File: src/rtl/rom_arb_pkg.sv
// rom_arb_pkg -- shared definitions for the monitor-ROM arbiter.
//   ROM_AW    : ROM byte-address width (8K ROM)
//   DW        : ROM data width
//   WCW       : wait-state counter width
//   state_t   : arbiter FSM state type and its three state constants
//   pick_port : round-robin winner selection between the two request ports
package rom_arb_pkg;

   localparam int ROM_AW = 13;
   localparam int DW     = 8;
   localparam int WCW    = 4;

   typedef logic [1:0] state_t;

   localparam state_t ST_IDLE   = 2'd0;
   localparam state_t ST_ACCESS = 2'd1;
   localparam state_t ST_DONE   = 2'd2;

   // A lone requester always wins; on a tie the port that was not granted
   // last time wins. Result is meaningless when nobody is requesting.
   function automatic logic pick_port(input logic req0, input logic req1,
                                      input logic last_grant);
      if (req0 && req1) begin
         return !last_grant;
      end
      return req1;
   endfunction

endpackage

File: src/rtl/rom_arbiter_if.sv
// rom_arbiter_if -- bundle of the two read ports and the ROM bus.
//   req0/addr0/ack0/rdata0 : port 0 (CPU fetch) request/ack handshake
//   req1/addr1/ack1/rdata1 : port 1 (debug/loader) request/ack handshake
//   rom_sel/rom_a/rom_dout : chip select, address and data of the async ROM
// Modports:
//   slave  : the arbiter side
//   master : the environment (requesters plus the ROM data source)
interface rom_arbiter_if;
   import rom_arb_pkg::*;

   logic              req0;
   logic [ROM_AW-1:0] addr0;
   logic              ack0;
   logic [DW-1:0]     rdata0;
   logic              req1;
   logic [ROM_AW-1:0] addr1;
   logic              ack1;
   logic [DW-1:0]     rdata1;
   logic              rom_sel;
   logic [ROM_AW-1:0] rom_a;
   logic [DW-1:0]     rom_dout;

   modport slave (
      input  req0, addr0, req1, addr1, rom_dout,
      output ack0, rdata0, ack1, rdata1, rom_sel, rom_a
   );

   modport master (
      output req0, addr0, req1, addr1, rom_dout,
      input  ack0, rdata0, ack1, rdata1, rom_sel, rom_a
   );

endinterface

File: src/rtl/rom_arb_wait_ctr.sv
// rom_arb_wait_ctr -- loadable down-counter timing the ROM access window.
//   clk      : clock
//   rst_n    : asynchronous active-low reset (count -> 0)
//   load     : load load_val (has priority over dec)
//   load_val : value to load
//   dec      : decrement by one; saturates at zero
//   zero     : count is zero
module rom_arb_wait_ctr
   import rom_arb_pkg::*;
(
   input  logic           clk,
   input  logic           rst_n,
   input  logic           load,
   input  logic [WCW-1:0] load_val,
   input  logic           dec,
   output logic           zero
);

   logic [WCW-1:0] count_reg;

   always_ff @(posedge clk or negedge rst_n) begin
      if (!rst_n) begin
         count_reg <= '0;
      end else if (load) begin
         count_reg <= load_val;
      end else if (dec && (count_reg != '0)) begin
         count_reg <= count_reg - WCW'(1);
      end
   end

   assign zero = (count_reg == '0);

endmodule

File: src/rtl/rom_arbiter.sv
// rom_arbiter -- two-port round-robin read arbiter for the 8K async monitor ROM.
//   WAIT_STATES : extra cycles rom_a is held before rom_dout is sampled (0..15)
//   clk         : clock, all state changes on the rising edge
//   rst_n       : asynchronous active-low reset
//   bus         : rom_arbiter_if.slave -- both request ports and the ROM bus
// One access = IDLE (grant) -> ACCESS (WAIT_STATES+1 cycles) -> DONE (ack).
module rom_arbiter
   import rom_arb_pkg::*;
#(
   parameter int unsigned WAIT_STATES = 1
) (
   input  logic         clk,
   input  logic         rst_n,
   rom_arbiter_if.slave bus
);

   localparam logic [WCW-1:0] WAIT_LOAD = WCW'(WAIT_STATES);

   state_t            state_reg;
   logic              last_grant_reg;
   logic              winner_reg;
   logic [ROM_AW-1:0] rom_a_reg;
   logic              rom_sel_reg;

   logic              grant;
   logic              grant_port;
   logic              ctr_zero;
   logic              ctr_dec;
   logic              finish;
   logic [ROM_AW-1:0] addr_vec [2];

   assign addr_vec[0] = bus.addr0;
   assign addr_vec[1] = bus.addr1;

   assign grant      = (state_reg == ST_IDLE) && (bus.req0 || bus.req1);
   assign grant_port = pick_port(bus.req0, bus.req1, last_grant_reg);
   // Last ACCESS cycle: the ROM has had WAIT_STATES extra cycles to settle.
   assign finish     = (state_reg == ST_ACCESS) && ctr_zero;
   assign ctr_dec    = (state_reg == ST_ACCESS) && !ctr_zero;

   rom_arb_wait_ctr u_wait_ctr (
      .clk      (clk),
      .rst_n    (rst_n),
      .load     (grant),
      .load_val (WAIT_LOAD),
      .dec      (ctr_dec),
      .zero     (ctr_zero)
   );

   always_ff @(posedge clk or negedge rst_n) begin
      if (!rst_n) begin
         state_reg      <= ST_IDLE;
         last_grant_reg <= 1'b1;   // port 0 wins the first tie
         winner_reg     <= 1'b0;
         rom_a_reg      <= '0;
         rom_sel_reg    <= 1'b0;
      end else begin
         case (state_reg)
            ST_IDLE: begin
               if (grant) begin
                  state_reg      <= ST_ACCESS;
                  winner_reg     <= grant_port;
                  last_grant_reg <= grant_port;
                  rom_a_reg      <= addr_vec[grant_port];
                  rom_sel_reg    <= 1'b1;
               end
            end
            ST_ACCESS: begin
               if (ctr_zero) begin
                  state_reg   <= ST_DONE;
                  rom_sel_reg <= 1'b0;   // rom_a keeps its value through DONE
               end
            end
            ST_DONE: begin
               state_reg <= ST_IDLE;
            end
            default: begin
               state_reg <= ST_IDLE;
            end
         endcase
      end
   end

   // Per-port result registers: only the winner's data and ack move, so the
   // other port's rdata is untouched and both acks can never coincide.
   for (genvar gi = 0; gi < 2; gi++) begin : g_port
      logic          hit;
      logic          ack_reg;
      logic [DW-1:0] rdata_reg;

      assign hit = finish && (winner_reg == 1'(gi));

      always_ff @(posedge clk or negedge rst_n) begin
         if (!rst_n) begin
            ack_reg   <= 1'b0;
            rdata_reg <= '0;
         end else begin
            ack_reg <= hit;
            if (hit) begin
               rdata_reg <= bus.rom_dout;
            end
         end
      end
   end

   assign bus.ack0    = g_port[0].ack_reg;
   assign bus.rdata0  = g_port[0].rdata_reg;
   assign bus.ack1    = g_port[1].ack_reg;
   assign bus.rdata1  = g_port[1].rdata_reg;
   assign bus.rom_sel = rom_sel_reg;
   assign bus.rom_a   = rom_a_reg;

endmodule

File: src/flat_wrapper.sv
// flat-port wrapper written by rule: the top's interface ports become plain ports
module rom_arbiter_flat import rom_arb_pkg::*;
#(
   parameter int unsigned WAIT_STATES = 1
)
  (clk, rst_n, bus_req0, bus_addr0, bus_req1, bus_addr1, bus_rom_dout, bus_ack0, bus_rdata0, bus_ack1, bus_rdata1, bus_rom_sel, bus_rom_a);
  rom_arbiter_if bus_i ();
  input  logic clk;
  input  logic rst_n;
  input wire logic [$bits(bus_i.req0)-1:0] bus_req0;
  input wire logic [$bits(bus_i.addr0)-1:0] bus_addr0;
  input wire logic [$bits(bus_i.req1)-1:0] bus_req1;
  input wire logic [$bits(bus_i.addr1)-1:0] bus_addr1;
  input wire logic [$bits(bus_i.rom_dout)-1:0] bus_rom_dout;
  output wire logic [$bits(bus_i.ack0)-1:0] bus_ack0;
  output wire logic [$bits(bus_i.rdata0)-1:0] bus_rdata0;
  output wire logic [$bits(bus_i.ack1)-1:0] bus_ack1;
  output wire logic [$bits(bus_i.rdata1)-1:0] bus_rdata1;
  output wire logic [$bits(bus_i.rom_sel)-1:0] bus_rom_sel;
  output wire logic [$bits(bus_i.rom_a)-1:0] bus_rom_a;
  assign bus_i.req0 = bus_req0;
  assign bus_i.addr0 = bus_addr0;
  assign bus_i.req1 = bus_req1;
  assign bus_i.addr1 = bus_addr1;
  assign bus_i.rom_dout = bus_rom_dout;
  assign bus_ack0 = bus_i.ack0;
  assign bus_rdata0 = bus_i.rdata0;
  assign bus_ack1 = bus_i.ack1;
  assign bus_rdata1 = bus_i.rdata1;
  assign bus_rom_sel = bus_i.rom_sel;
  assign bus_rom_a = bus_i.rom_a;
  rom_arbiter #(.WAIT_STATES(WAIT_STATES)) u_core (.clk(clk), .rst_n(rst_n), .bus(bus_i));
endmodule
File: config.mk
export PLATFORM = asap7
export DESIGN_NAME = rom_arbiter_flat
export DESIGN_NICKNAME = d
export VERILOG_FILES = /design/src/rtl/rom_arb_pkg.sv /design/src/rtl/rom_arbiter_if.sv /design/src/rtl/rom_arb_wait_ctr.sv /design/src/rtl/rom_arbiter.sv /design/src/flat_wrapper.sv
export SDC_FILE = /design/constraint.sdc
export NUM_CORES = 1
export LEC_CHECK = 0
export BUFFER_PORTS_ARGS = -buffer_cell BUFx3_ASAP7_75t_R
export CORE_AREA = 1.5 1.5 10.6 10.8
export CORNER = TC
export DETAILED_ROUTE_END_ITERATION = 6
export DIE_AREA = 0 0 12.1 12.3
export HOLD_SLACK_MARGIN = 10.0
export PLACE_DENSITY = 0.62
export SYNTH_ARGS = -nofsm -noshare
export SYNTH_HDL_FRONTEND = slang
export SYNTH_SLANG_ARGS = --single-unit
File: constraint.sdc
# times in ps, capacitances in fF
create_clock -name clk -period 226 [get_ports clk]
set_clock_uncertainty 10 [all_clocks]
set_input_delay 56.5 -clock clk [delete_from_list [all_inputs] [get_ports clk]]
set_output_delay 56.5 -clock clk [all_outputs]
set_load 1 [all_outputs]
### Word-level counts from Yosys, hierarchy flattened

Index checks and enable logic that the tools add are counted.

* bits in registers: 40
* output and inout port bits: 32

* add/subtract/negate cells: 1
* bitwise gates (word level): 2
* reductions and logical operators: 18
* equality and inequality tests: 3
* magnitude comparators: 1
* mux-type cells: 14

Operator list (count)
* 2-to-1 mux 13 bit: 3
* 2-to-1 mux 4 bit: 2
* logical AND 1 bit: 7
* 2-to-1 mux 1 bit: 5
* logical NOT 4 bit: 1
* 2-to-1 mux 2 bit: 2
* inequality test 2 x 1 -> 1 bit (second input constant): 2
* one-hot mux 2 bit (2 select lines): 1
* AND reduction 2 bit: 2
* nonzero test 2 bit: 2
* nonzero test 4 bit: 1
* subtractor 4 x 1 -> 4 bit (second input constant): 1
* AND reduction 3 bit: 1
* == test 2 x 1 -> 1 bit (second input constant): 1
* greater-or-equal comparator 2 bit (second input constant): 1
* logical NOT 1 bit: 2
* logical NOT 2 bit: 1
* NOT 1 -> 2 bit: 1
* one-hot mux 1 bit (2 select lines): 1
* logical OR 1 bit: 1
* NOT 1 bit: 1

### Depth between registers and ports, before layout

Gate-level depths: netlist (run 1).

* depth after elaboration: 7
* gate-level depth with buffers: 5

### Hierarchy

A second synthesis (run 1) with hierarchy kept.

* cells, all modules: 194
* area, all modules: 28.358 um^2

Modules (own cells, without submodules)
* rom_arbiter: times used 1, area each 24.626 um^2, cells an instance 168
* rom_arb_wait_ctr: times used 1, area each 3.732 um^2, cells an instance 26

### Worst setup path after synthesis (run 1)

No wires, ideal clock.

* path type: reg-to-reg
* start point: reg u_core.u_wait_ctr.count_reg[1]
* end point: reg u_core.g_port[0].rdata_reg[0] (netlist: u_core.bus.rdata0[0])
* setup slack: -2.5 ps
* setup time: 8.4 ps
* data required time: 207.6 ps
* buffers on the path: 1
* stages on the path, launching flop included: 6
* arrival time: 210.2 ps
* path through: DFFASRHQNx1 NAND3x1 OR5x1 BUFx6f AND2x2 AO21x2

* word-level cells in the longest chain between the ends: 3

RTL lines
* start: declaration: RTL line rom_arb_wait_ctr.sv:19 `logic [WCW-1:0] count_reg;`
* start signal: assignment: RTL line rom_arb_wait_ctr.sv:25 `count_reg <= load_val;`
* start signal: assignment: RTL line rom_arb_wait_ctr.sv:27 `count_reg <= count_reg - WCW'(1);`
* logical NOT 4 bit: RTL line rom_arb_wait_ctr.sv:31 `assign zero = (count_reg == '0);`
* logical AND 1 bit: RTL line rom_arbiter.sv:38 `assign finish = (state_reg == ST_ACCESS) && ctr_zero;`
* logical AND 1 bit: RTL line rom_arbiter.sv:91 `assign hit = finish && (winner_reg == 1'(gi));`
* end signal: assignment: RTL line rom_arbiter.sv:100 `rdata_reg <= bus.rom_dout;`
* end: declaration: RTL line rom_arbiter.sv:89 `logic [DW-1:0] rdata_reg;`

No other way between the ends.
A chain may end at the register's enable or synchronous reset.

### Worst setup path after layout (run 1)

* start point: reg u_core.state_reg[1]
* end point: reg u_core.g_port[1].rdata_reg[7] (netlist: u_core.bus.rdata1[7])

* word-level cells in the longest chain between the ends: 3

RTL lines
* start: declaration: RTL line rom_arbiter.sv:19 `state_t state_reg;`
* start signal: assignment: RTL line rom_arbiter.sv:52 `state_reg <= ST_IDLE;`
* start signal: assignment: RTL line rom_arbiter.sv:61 `state_reg <= ST_ACCESS;`
* start signal: assignment: RTL line rom_arbiter.sv:70 `state_reg <= ST_DONE;`
* == test 2 x 1 -> 1 bit: RTL line rom_arbiter.sv:38
* logical AND 1 bit: RTL line rom_arbiter.sv:38
* logical AND 1 bit: RTL line rom_arbiter.sv:91
* end signal: assignment: RTL line rom_arbiter.sv:100
* end: declaration: RTL line rom_arbiter.sv:89

No other way between the ends.

==> impl_metrics.env, run 1 <==
export IMPL_status="finished, violations left"
export IMPL_violations="setup timing"
export IMPL_reg2reg_to="u_core.bus.rdata1[7]"
export IMPL_hold_path_class="input port to flop"
export IMPL_path_clk_slew_ps=37
export IMPL_ys_ff_latch=40
export IMPL_n_fill_cell=468
export IMPL_clock_latency_ps=53
export IMPL_max_freq_mhz=4410
export IMPL_die_w_um=12.1
export IMPL_grt_max_degree=30
export IMPL_seqPwrFrac=0.338
export IMPL_cts_buffer_depth=2
export IMPL_startpoint_type="flop"
export IMPL_slew_viol_final=0
export IMPL_async_reset_ff_frac=1.00
export IMPL_area_growth_pct=45.3
export IMPL_end_kind="flop"
export IMPL_hpwl_um=461
export IMPL_cts_sinks=40
export IMPL_cts_tree="done"
export IMPL_synthFlopType="DFFASRHQNx1"
export IMPL_dr_total_vias=2098
export IMPL_ioPinCount=70
export IMPL_finalInstanceArea_um2=40.4
export IMPL_track_usage=0.0505
export IMPL_core_area_um2=83.3
export IMPL_yosysMostFrequentCell="INVx1"
export IMPL_wire_per_inst_um=1.56
export IMPL_rows=34
export IMPL_switchingPower_mw=0.358
export IMPL_place_congestion=0.507
export IMPL_rrSetupSlack_ps=-0.8
export IMPL_p_int_mw=0.740
export IMPL_fin_nets=365
export IMPL_ys_seq_area_frac=0.545
export IMPL_grt_pass1_vias=1987
export IMPL_ant_nets=0
export IMPL_layout_drive_gt1_share=0.527
export IMPL_powerDensity_nw_per_um2=27200
export IMPL_cap_violations=0
export IMPL_ff2ff_path_depth=5
export IMPL_cp_slowest_cell="DFFASRHQNx1"
export IMPL_ir_drop_mv=6.21
export IMPL_synth_cells=188
export IMPL_crit_type="flop to flop"
export IMPL_grt_pass1_wl_um=984
export IMPL_period_share=1.00
export IMPL_placed_cell_area_um2=38.1
export IMPL_syn_cell_area_um2=27.8
export IMPL_die_h_um=12.3
export IMPL_max_stage_delay_ps=70
export IMPL_largest_reg_flops=13
export IMPL_crit_end="u_core.bus.rdata1[7]"
export IMPL_rsz0062_at_grt="true"
export IMPL_cp_max_fo=6
export IMPL_totalWireLength_um=618
export IMPL_leakage_nw=29.6
export IMPL_synth_top_cells_by_area="DFFASRHQNx1 (55%), AND2x2 (9.7%), OA22x2 (6.8%), INVx1 (6.4%), AO21x2 (5.5%)"
export IMPL_die_area_um2=149
export IMPL_required_ps=267
export IMPL_max_slew_margin_rel=0.703
export IMPL_final_core_util=0.485
export IMPL_htreeDepth=2
export IMPL_crit_chain="INVx1 -> OR5x1 -> BUFx6f -> AND2x2 -> AO21x2"
export IMPL_setup_slack_ps=-0.770
export IMPL_grt_overflow=0
export IMPL_regToRegStartpoint="u_core.state_reg[1]"
export IMPL_synth_top_area_share=0.545
export IMPL_synth_cell_types=23
export IMPL_root_buffer="BUFx2"
export IMPL_crit_start="u_core.state_reg[1]"
export IMPL_drc=0
export IMPL_yosys_top_cells_count="INVx1 (41), DFFASRHQNx1 (40), AND2x2 (31)"
export IMPL_initial_core_util=0.334
export IMPL_n_antenna_cell=0
export IMPL_setup_viol=3
export IMPL_vias_per_cell=5.30
export IMPL_drtPass1Iterations=3
export IMPL_hold_viol=0
export IMPL_sw_frac_of_total=0.326
export IMPL_drtIter0Drc=29
export IMPL_cts_inserted_buffers=5
export IMPL_critPathArrivalTime_ps=268
export IMPL_combPwrFrac=0.557
export IMPL_yosys_warnings=1
export IMPL_worst_slew_pin_slew_ps=95.1
export IMPL_hold_path_depth=3
export IMPL_avgSynthCellArea_um2=0.148
export IMPL_synth_top_area_cell="DFFASRHQNx1"
export IMPL_portBuffers=69
export IMPL_clkPwrFrac=0.105
export IMPL_period_needed_ps=227
-- placed cells by master (no fill, tap or decap) --
cell	instances
OA21x2	4
OR2x2	1
OA22x2	13
AND2x2	31
INVx4	1
AND3x1	4
OR5x1	2
AOI211x1	1
BUFx10	1
AO32x1	1
AO21x1	17
BUFx6f	4
NAND3x1	1
NOR2x1	1
NAND2x1	2
TIEHIx1	40
XNOR2x2	1
INVx1	41
BUFx2	18
DFFASRHQNx1	40
AOI21x1	1
AO21x2	15
BUFx3	81
OAI21x1	4
INVx6	2
INVx3	1
-- worst min path at each step --
| stage | from | endpoint |
|---|---|---|
| 2_1_floorplan | rst_n | u_core.last_grant_reg |
| 3_3_place_gp | u_core.bus.rom_sel | u_core.bus.rom_sel |
| 3_5_place_dp | rst_n | u_core.bus.rdata1[0] |
| 4_1_cts | bus_req0 | u_core.last_grant_reg |
| 6_report | bus_req0 | u_core.last_grant_reg |
| 5_1_grt | bus_req0 | u_core.last_grant_reg |
-- final cells by class --
class	count	area (µm²)	area share
clock buffers	7	0.642	0.0159
inverters	43	2.03	0.0501
tie cells	40	1.75	0.0433
repair inverters	1	0.0875	0.00216
well taps	68	1.98	0.0490
flip-flops and latches	40	15.2	0.375
clock inverters	1	0.0729	0.00180
repair buffers	97	8.54	0.211
multi-input cells	99	10.2	0.251
-- timing repair --
action                     4_1_cts  5_1_grt
hold buffers                    11        0
hold endpoints to repair        43        0
cloned                           2        1
setup buffers                    2        3
pin swaps                        2        3
resized for setup                2        2
setup endpoints to repair       29       28
-- per-stage QoR --
step | setup WS [ps] | hold WS [ps] | instances | setup TNS, ps | power [mW]
after detailed placement | -1.51 | 60.9 | 369 | -6.99 | 0.969
final | -0.770 | 16.3 | 396 | -1.26 | 1.10
after global placement | 0.935 | 60.8 | 369 | 0 | 0.966
after floorplan | 0.609 | 19.8 | 227 | 0 | 0.777
after global routing | -7.48 | 12.3 | 396 | -75.9 | 1.14
after CTS | -0.456 | 14.5 | 392 | -0.456 | 1.10
-- critical path: cells and delay by family (launching register included) --
kind            cells  cell delay [ps]
simple gates        2               77
flops               1               70
buf+inv             2               41
compound gates      1               24
-- routing by layer --
metal,track usage,up-vias,routed length [µm]
M1,-,835,-
M2,0.113,1103,247
M3,0.0881,134,262
M4,0.0363,24,84
M5,0.0119,2,22
M6,0,0,0
M7,0,-,0
-- cells by family after synthesis --
logic type                share of synthesized area
xor gates and xnor gates                    0.00577
other                                       0.00157
buffers and inverters                        0.0922
DFF                                           0.545
and+or+nand+nor                               0.137
AOI/OAI and AO/OA                             0.219
-- power by group through the flow --
| stage | sequential, mW | combinational [mW] | clock [mW] |
|---|---|---|---|
| global route | 0.376 | 0.644 | 0.125 |
| CTS | 0.371 | 0.605 | 0.119 |
| finish | 0.371 | 0.612 | 0.115 |
| global placement | 0.379 | 0.586 | 0 |
| floorplan | 0.379 | 0.398 | 0 |
| detailed placement | 0.380 | 0.589 | 0 |
Power figures use the tool's default switching activity.
==> run 2, diff against run 1 <==
--- a/config.mk
+++ b/config.mk
@@ -6,12 +6,14 @@
 export NUM_CORES = 1
 export LEC_CHECK = 0
 export BUFFER_PORTS_ARGS = -buffer_cell BUFx3_ASAP7_75t_R
-export CORE_AREA = 1.5 1.5 10.6 10.8
+export CELL_PAD_IN_SITES_DETAIL_PLACEMENT = 1
+export CELL_PAD_IN_SITES_GLOBAL_PLACEMENT = 1
+export CORE_AREA = 1.5 1.5 12.3 9.3
 export CORNER = TC
 export DETAILED_ROUTE_END_ITERATION = 6
-export DIE_AREA = 0 0 12.1 12.3
+export DIE_AREA = 0 0 13.8 10.8
 export HOLD_SLACK_MARGIN = 10.0
-export PLACE_DENSITY = 0.62
+export PLACE_DENSITY = 0.76
 export SYNTH_ARGS = -nofsm -noshare
 export SYNTH_HDL_FRONTEND = slang
 export SYNTH_SLANG_ARGS = --single-unit
==> run 2 against run 1 <==
Worst hold slack improved by 0.93 ps. Wire length increased by 9.4%. Die area increased by 0.14%. Critical path type unchanged. Clock power increased by 21%. Via count increased by 2.7%. Critical path depth unchanged. Largest power group unchanged. The flow still finishes with violations (setup timing). Setup slack got worse by 0.95 ps. Utilization increased by 0.48 points. Global-route usage increased by 0.27 points. First-iteration DRC count increased by 38%. Critical endpoint is now u_core.bus.rdata0[2].
==> impl_metrics.env, run 2 (same netlist as run 1, synthesis figures left out) <==
export IMPL_htreeDepth=2
export IMPL_grt_pass1_vias=2106
export IMPL_cts_sinks=40
export IMPL_totalWireLength_um=676
export IMPL_hp_start="bus_req0"
export IMPL_initial_core_util=0.342
export IMPL_dp_slack_ps=-0.887
export IMPL_leakage_nw=29.3
export IMPL_placed_cell_area_um2=37.5
export IMPL_sw_frac_of_total=0.324
export IMPL_die_h_um=10.8
export IMPL_ioPinCount=70
export IMPL_n_fill_cell=559
export IMPL_final_common_cell="BUFx3"
export IMPL_fin_nets=359
export IMPL_portBuffers=69
export IMPL_cts_inserted_buffers=5
export IMPL_slew_viol_final=0
export IMPL_drtPass1Iterations=2
export IMPL_place_congestion=0.499
export IMPL_core_area_um2=81.2
export IMPL_switchingPower_mw=0.361
export IMPL_crit_type="flop to flop"
export IMPL_grt_max_degree=21
export IMPL_hold_path_depth=3
export IMPL_required_ps=268
export IMPL_grt_overflow=0
export IMPL_period_share=1.01
export IMPL_die_area_um2=149
export IMPL_drtIter0Drc=40
export IMPL_max_stage_delay_ps=74
export IMPL_crit_chain="INVx1 -> OR5x1 -> BUFx6f -> AND2x2 -> AO21x2"
export IMPL_rows=28
export IMPL_period_needed_ps=228
export IMPL_area_growth_pct=43.2
export IMPL_violations="setup timing"
export IMPL_total_power_mw=1.12
export IMPL_clkPwrFrac=0.124
export IMPL_worst_slew_pin_slew_ps=91.1
export IMPL_vias_per_cell=5.70
export IMPL_wire_per_inst_um=1.79
export IMPL_min_to="u_core.last_grant_reg"
export IMPL_cap_violations=0
export IMPL_drc=0
export IMPL_track_usage=0.0532
export IMPL_n_antenna_cell=0
export IMPL_finalInstanceArea_um2=39.8
export IMPL_largest_reg_flops=13
export IMPL_combPwrFrac=0.540
export IMPL_layout_common_cells="BUFx3 (75), INVx1 (41), DFFASRHQNx1 (40), TIEHIx1 (40), AND2x2 (31)"
export IMPL_cts_buffer_depth=2
export IMPL_regToRegStartpoint="u_core.state_reg[1]"
export IMPL_ir_drop_mv=8.69
export IMPL_cp_slowest_cell="DFFASRHQNx1"
export IMPL_grt_pass1_wl_mm=1.01
export IMPL_ff2ff_path_depth=5
export IMPL_hold_viol=0
export IMPL_path_clk_slew_ps=25
export IMPL_startpoint_type="flop"
export IMPL_root_buffer="BUFx4"
export IMPL_layout_drive_gt1_share=0.525
export IMPL_setup_slack_ps=-1.71
export IMPL_dr_total_vias=2155
export IMPL_clock_latency_ps=56
export IMPL_hpwl_um=519
export IMPL_critPathArrivalTime_ps=269
export IMPL_die_w_um=13.8
export IMPL_setup_viol=10
export IMPL_powerDensity_nw_per_um2=28000
export IMPL_rrSetupSlack_ps=-2
export IMPL_p_int_mw=0.754
export IMPL_status="finished, violations left"
export IMPL_reg2reg_to="u_core.bus.rdata0[2]"
export IMPL_cts_tree="done"
export IMPL_end_kind="flop"
export IMPL_ant_nets=0
export IMPL_max_freq_mhz=4390
export IMPL_max_slew_margin_rel=0.715
export IMPL_rsz0062_at_grt="true"
export IMPL_seqPwrFrac=0.336
export IMPL_cp_max_fo=9
export IMPL_hold_path_class="input port to flop"
export IMPL_whs_ps=17.2
[run 2: through the flow]
| stage | TNS [ps] | instances | utilization |
|---|---|---|---|
| after floorplan | 0 | 227 | - |
| after global placement | 0 | 354 | 0.462 |
| after detailed placement | -0.918 | 354 | 0.462 |
| after CTS | -1.42 | 368 | 0.480 |
| after global routing | -115 | 378 | 0.490 |
| final | -6.76 | 378 | 0.490 |
[run 2: worst max-delay path, delay by kind of cell (launching register included)]
family | cells | cell delay (ps)
DFF | 1 | 74
and+or+nand+nor | 2 | 72
buffers and inverters | 2 | 42
AOI/OAI and AO/OA | 1 | 25
[run 2: timing repair]
action,CTS,global route
hold endpoints to repair,21,14
pin swaps,2,7
setup buffers,1,1
endpoints found under the setup margin,16,29
resized for setup,4,2
hold buffers,4,8
gates cloned,1,1
[run 2: worst max path at each step]
stage | end | cells after the start | slack [ps] | from
5_1_grt | u_core.bus.rom_a[7] | 5 | -6 | u_core.state_reg[0]
3_5_place_dp | u_core.bus.rom_a[7] | 5 | -0.9 | bus_req0
3_3_place_gp | u_core.bus.rom_a[11] | 5 | 4 | bus_req0
4_1_cts | u_core.bus.rdata0[1] | 5 | -0.7 | u_core.state_reg[1]
6_report | u_core.bus.rdata0[2] | 5 | -2 | u_core.state_reg[1]
2_1_floorplan | u_core.bus.rdata1[0] | 5 | 0.6 | u_core.u_wait_ctr.count_reg[1]
[run 2: power by group through the flow]
stage / registers [mW] / clock network (mW) / logic, mW
6_report: 0.374 / 0.139 / 0.602
5_1_grt: 0.379 / 0.147 / 0.632
4_1_cts: 0.375 / 0.141 / 0.598
3_5_place_dp: 0.381 / 0 / 0.590
3_3_place_gp: 0.379 / 0 / 0.584
2_1_floorplan: 0.379 / 0 / 0.398
[run 2: area by class of cell]
cell class              count  area, µm²  share of cell area
flip-flops and latches     40       15.2               0.381
tie cells                  40       1.75              0.0439
inverters                  43       2.03              0.0509
multi-input cells          99       10.2               0.255
clock inverters             1     0.0729             0.00183
repair buffers             92       8.16               0.205
clock buffers               7      0.860              0.0216
well taps                  56       1.63              0.0410
[run 2: layer usage]
metal	up-vias	wire length (µm)	track usage
M1	823	-	-
M2	1160	270	0.116
M3	119	306	0.101
M4	53	49	0.0178
M5	0	49	0.0258
M6	0	0	0
M7	-	0	0
==> run 3, diff against run 2 <==
--- a/config.mk
+++ b/config.mk
@@ -17,3 +17,4 @@
 export SYNTH_ARGS = -nofsm -noshare
 export SYNTH_HDL_FRONTEND = slang
 export SYNTH_SLANG_ARGS = --single-unit
+export TNS_END_PERCENT = 5
==> run 3 against run 2 <==
Sequential cell count unchanged. Power decreased by 1.2%. Critical path depth unchanged. Maximum frequency increased by 0.39%. Utilization decreased by 0.61 points. Non-clock buffer count decreased by 4. Cell area decreased by 1.2%. Die area unchanged. Sequential share of layout area increased by 0.48 points. Largest power group unchanged. Global-route usage about the same. The flow still finishes with violations (setup timing).
==> impl_metrics.env, run 3 (same netlist as run 1, synthesis figures left out) <==
export IMPL_setup_viol=6
export IMPL_setup_slack_ps=-0.820
export IMPL_htreeDepth=2
export IMPL_clock_latency_ps=55
export IMPL_drtIter0Drc=32
export IMPL_cp_slowest_cell="DFFASRHQNx1"
export IMPL_total_power_mw=1.10
export IMPL_initial_core_util=0.342
export IMPL_wire_per_inst_um=1.74
export IMPL_ir_drop_mv=7.60
export IMPL_startpoint_type="flop"
export IMPL_layout_common_cells="BUFx3 (74), INVx1 (41), DFFASRHQNx1 (40), TIEHIx1 (40), AND2x2 (31)"
export IMPL_track_usage=0.0533
export IMPL_cap_violations=0
export IMPL_cts_sinks=40
export IMPL_leakage_nw=28.7
export IMPL_slew_viol_final=0
export IMPL_path_delay_family="simple AND/OR/NAND/NOR gates"
export IMPL_ant_nets=0
export IMPL_m2_usage=0.115
export IMPL_die_area_um2=149
export IMPL_final_seq_area_um2=15.2
export IMPL_status="finished, violations left"
export IMPL_grt_pass1_vias=2055
export IMPL_max_stage_delay_ps=67
export IMPL_use_m3=0.101
export IMPL_period_needed_ps=227
export IMPL_grt_overflow=0
export IMPL_regToRegStartpoint="u_core.u_wait_ctr.count_reg[3]"
export IMPL_root_buffer="BUFx4"
export IMPL_cts_tree="done"
export IMPL_placed_cells=355
export IMPL_drc=0
export IMPL_critPathArrivalTime_ps=257
export IMPL_rsz0062_at_grt="true"
export IMPL_hold_viol=0
export IMPL_largest_reg_flops=13
export IMPL_fin_nets=354
export IMPL_max_freq_mhz=4410
export IMPL_final_cells=373
export IMPL_n_antenna_cell=0
export IMPL_rows=28
export IMPL_grt_max_degree=28
export IMPL_portBuffers=69
export IMPL_die_w_um=13.8
export IMPL_max_slew_margin_rel=0.706
export IMPL_busiest_layer="M2"
export IMPL_cts_inserted_buffers=5
export IMPL_dr_total_vias=2097
export IMPL_worst_slew_pin_slew_ps=94.1
export IMPL_final_common_cell="BUFx3"
export IMPL_crit_chain="NAND3x1 -> OR5x1 -> BUFx6f -> INVx6 -> AO21x2"
export IMPL_grt_pass1_wl_mm=1.01
export IMPL_core_area_um2=81.2
export IMPL_required_ps=256
export IMPL_path_buf_inv=2
export IMPL_drtPass1Iterations=4
export IMPL_n_fill_cell=562
export IMPL_cp_max_fo=9
export IMPL_path_clk_slew_ps=24
export IMPL_ff2ff_path_depth=5
export IMPL_m4_usage=0.0211
export IMPL_violations="setup timing"
export IMPL_cts_buffer_depth=2
export IMPL_crit_type="flop to flop"
export IMPL_hpwl_um=506
export IMPL_die_h_um=10.8
export IMPL_multiInputGateArea_um2=10.1
export IMPL_period_share=1.00
export IMPL_reg2reg_to="u_core.bus.rdata1[3]"
export IMPL_end_kind="flop"
export IMPL_rrSetupSlack_ps=-0.8
export IMPL_crit_start="u_core.u_wait_ctr.count_reg[3]"
export IMPL_ioPinCount=70
export IMPL_place_congestion=0.519
export IMPL_powerDensity_nw_per_um2=28000
export IMPL_vias_per_cell=5.62
export IMPL_hold_path_class="input port to async pin"
export IMPL_totalWireLength_um=648
export IMPL_layout_drive_gt1_share=0.517
export IMPL_area_growth_pct=41.4
[run 3: cell count changes in the layout (fill, tap and decap cells not counted), sizes merged]
cell,previous run,this run
BUF,99,95
OA21,5,4
[run 3: what timing repair did]
item / 4_1_cts / 5_1_grt
setup endpoints to repair: 16 / 25
hold endpoints to repair: 27 / 13
pin swaps: 3 / 16
hold buffers: 2 / 7
resized for setup: 3 / 2
setup buffers: 1 / 0
[run 3: stage by stage]
stage | hold slack [ps] | util | setup TNS [ps] | worst slack (ps) | instance area [µm²]
after global placement | 60.3 | 0.464 | 0 | 1.14 | 37.7
after detailed placement | 60.3 | 0.464 | 0 | 0.0952 | 37.7
after CTS | 10.1 | 0.478 | -0.160 | -0.160 | 38.8
after floorplan | 19.8 | - | -7.86 | -0.983 | 29.5
after global routing | 12.0 | 0.484 | -53.4 | -5.01 | 39.3
final | 10.5 | 0.484 | -3.78 | -0.820 | 39.3
[run 3: worst register-to-register path, stage by stage (launching register included)]
cell and delay (ps):
DFFASRHQNx1 67, NAND3x1 22, OR5x1 49, BUFx6f 26, INVx6 13, AO21x2 24
[run 3: worst max-delay path by stage]
stage                      endpoint  slack [ps]  cells after the start
2_1_floorplan  u_core.bus.rdata0[0]          -1                      5
3_3_place_gp   u_core.bus.rdata1[3]           1                      5
3_5_place_dp   u_core.bus.rdata1[2]         0.1                      5
4_1_cts        u_core.bus.rdata1[0]        -0.2                      5
5_1_grt        u_core.bus.rdata0[0]          -5                      5
6_report       u_core.bus.rdata1[3]        -0.8                      5
[run 3: area by class of cell]
class	instances	area share
flip-flops and latches	40	0.385
well taps	56	0.0415
repair buffers	88	0.200
tie cells	40	0.0445
clock buffers	7	0.0193
clock inverters	1	0.00222
inverters	43	0.0515
multi-input cells	98	0.256
[run 3: power breakdown]
part | switching, mW | internal, mW
Sequential | 0.0350 | 0.338
Clock | 0.0684 | 0.0613
Combinational | 0.253 | 0.346
Total | 0.356 | 0.745
[run 3: per-layer routing]
layer	up-vias	wire length (µm)
M2	1133	270
M3	106	287
M5	0	42
M6	0	0
M1	811	-
M7	-	0
M4	47	48
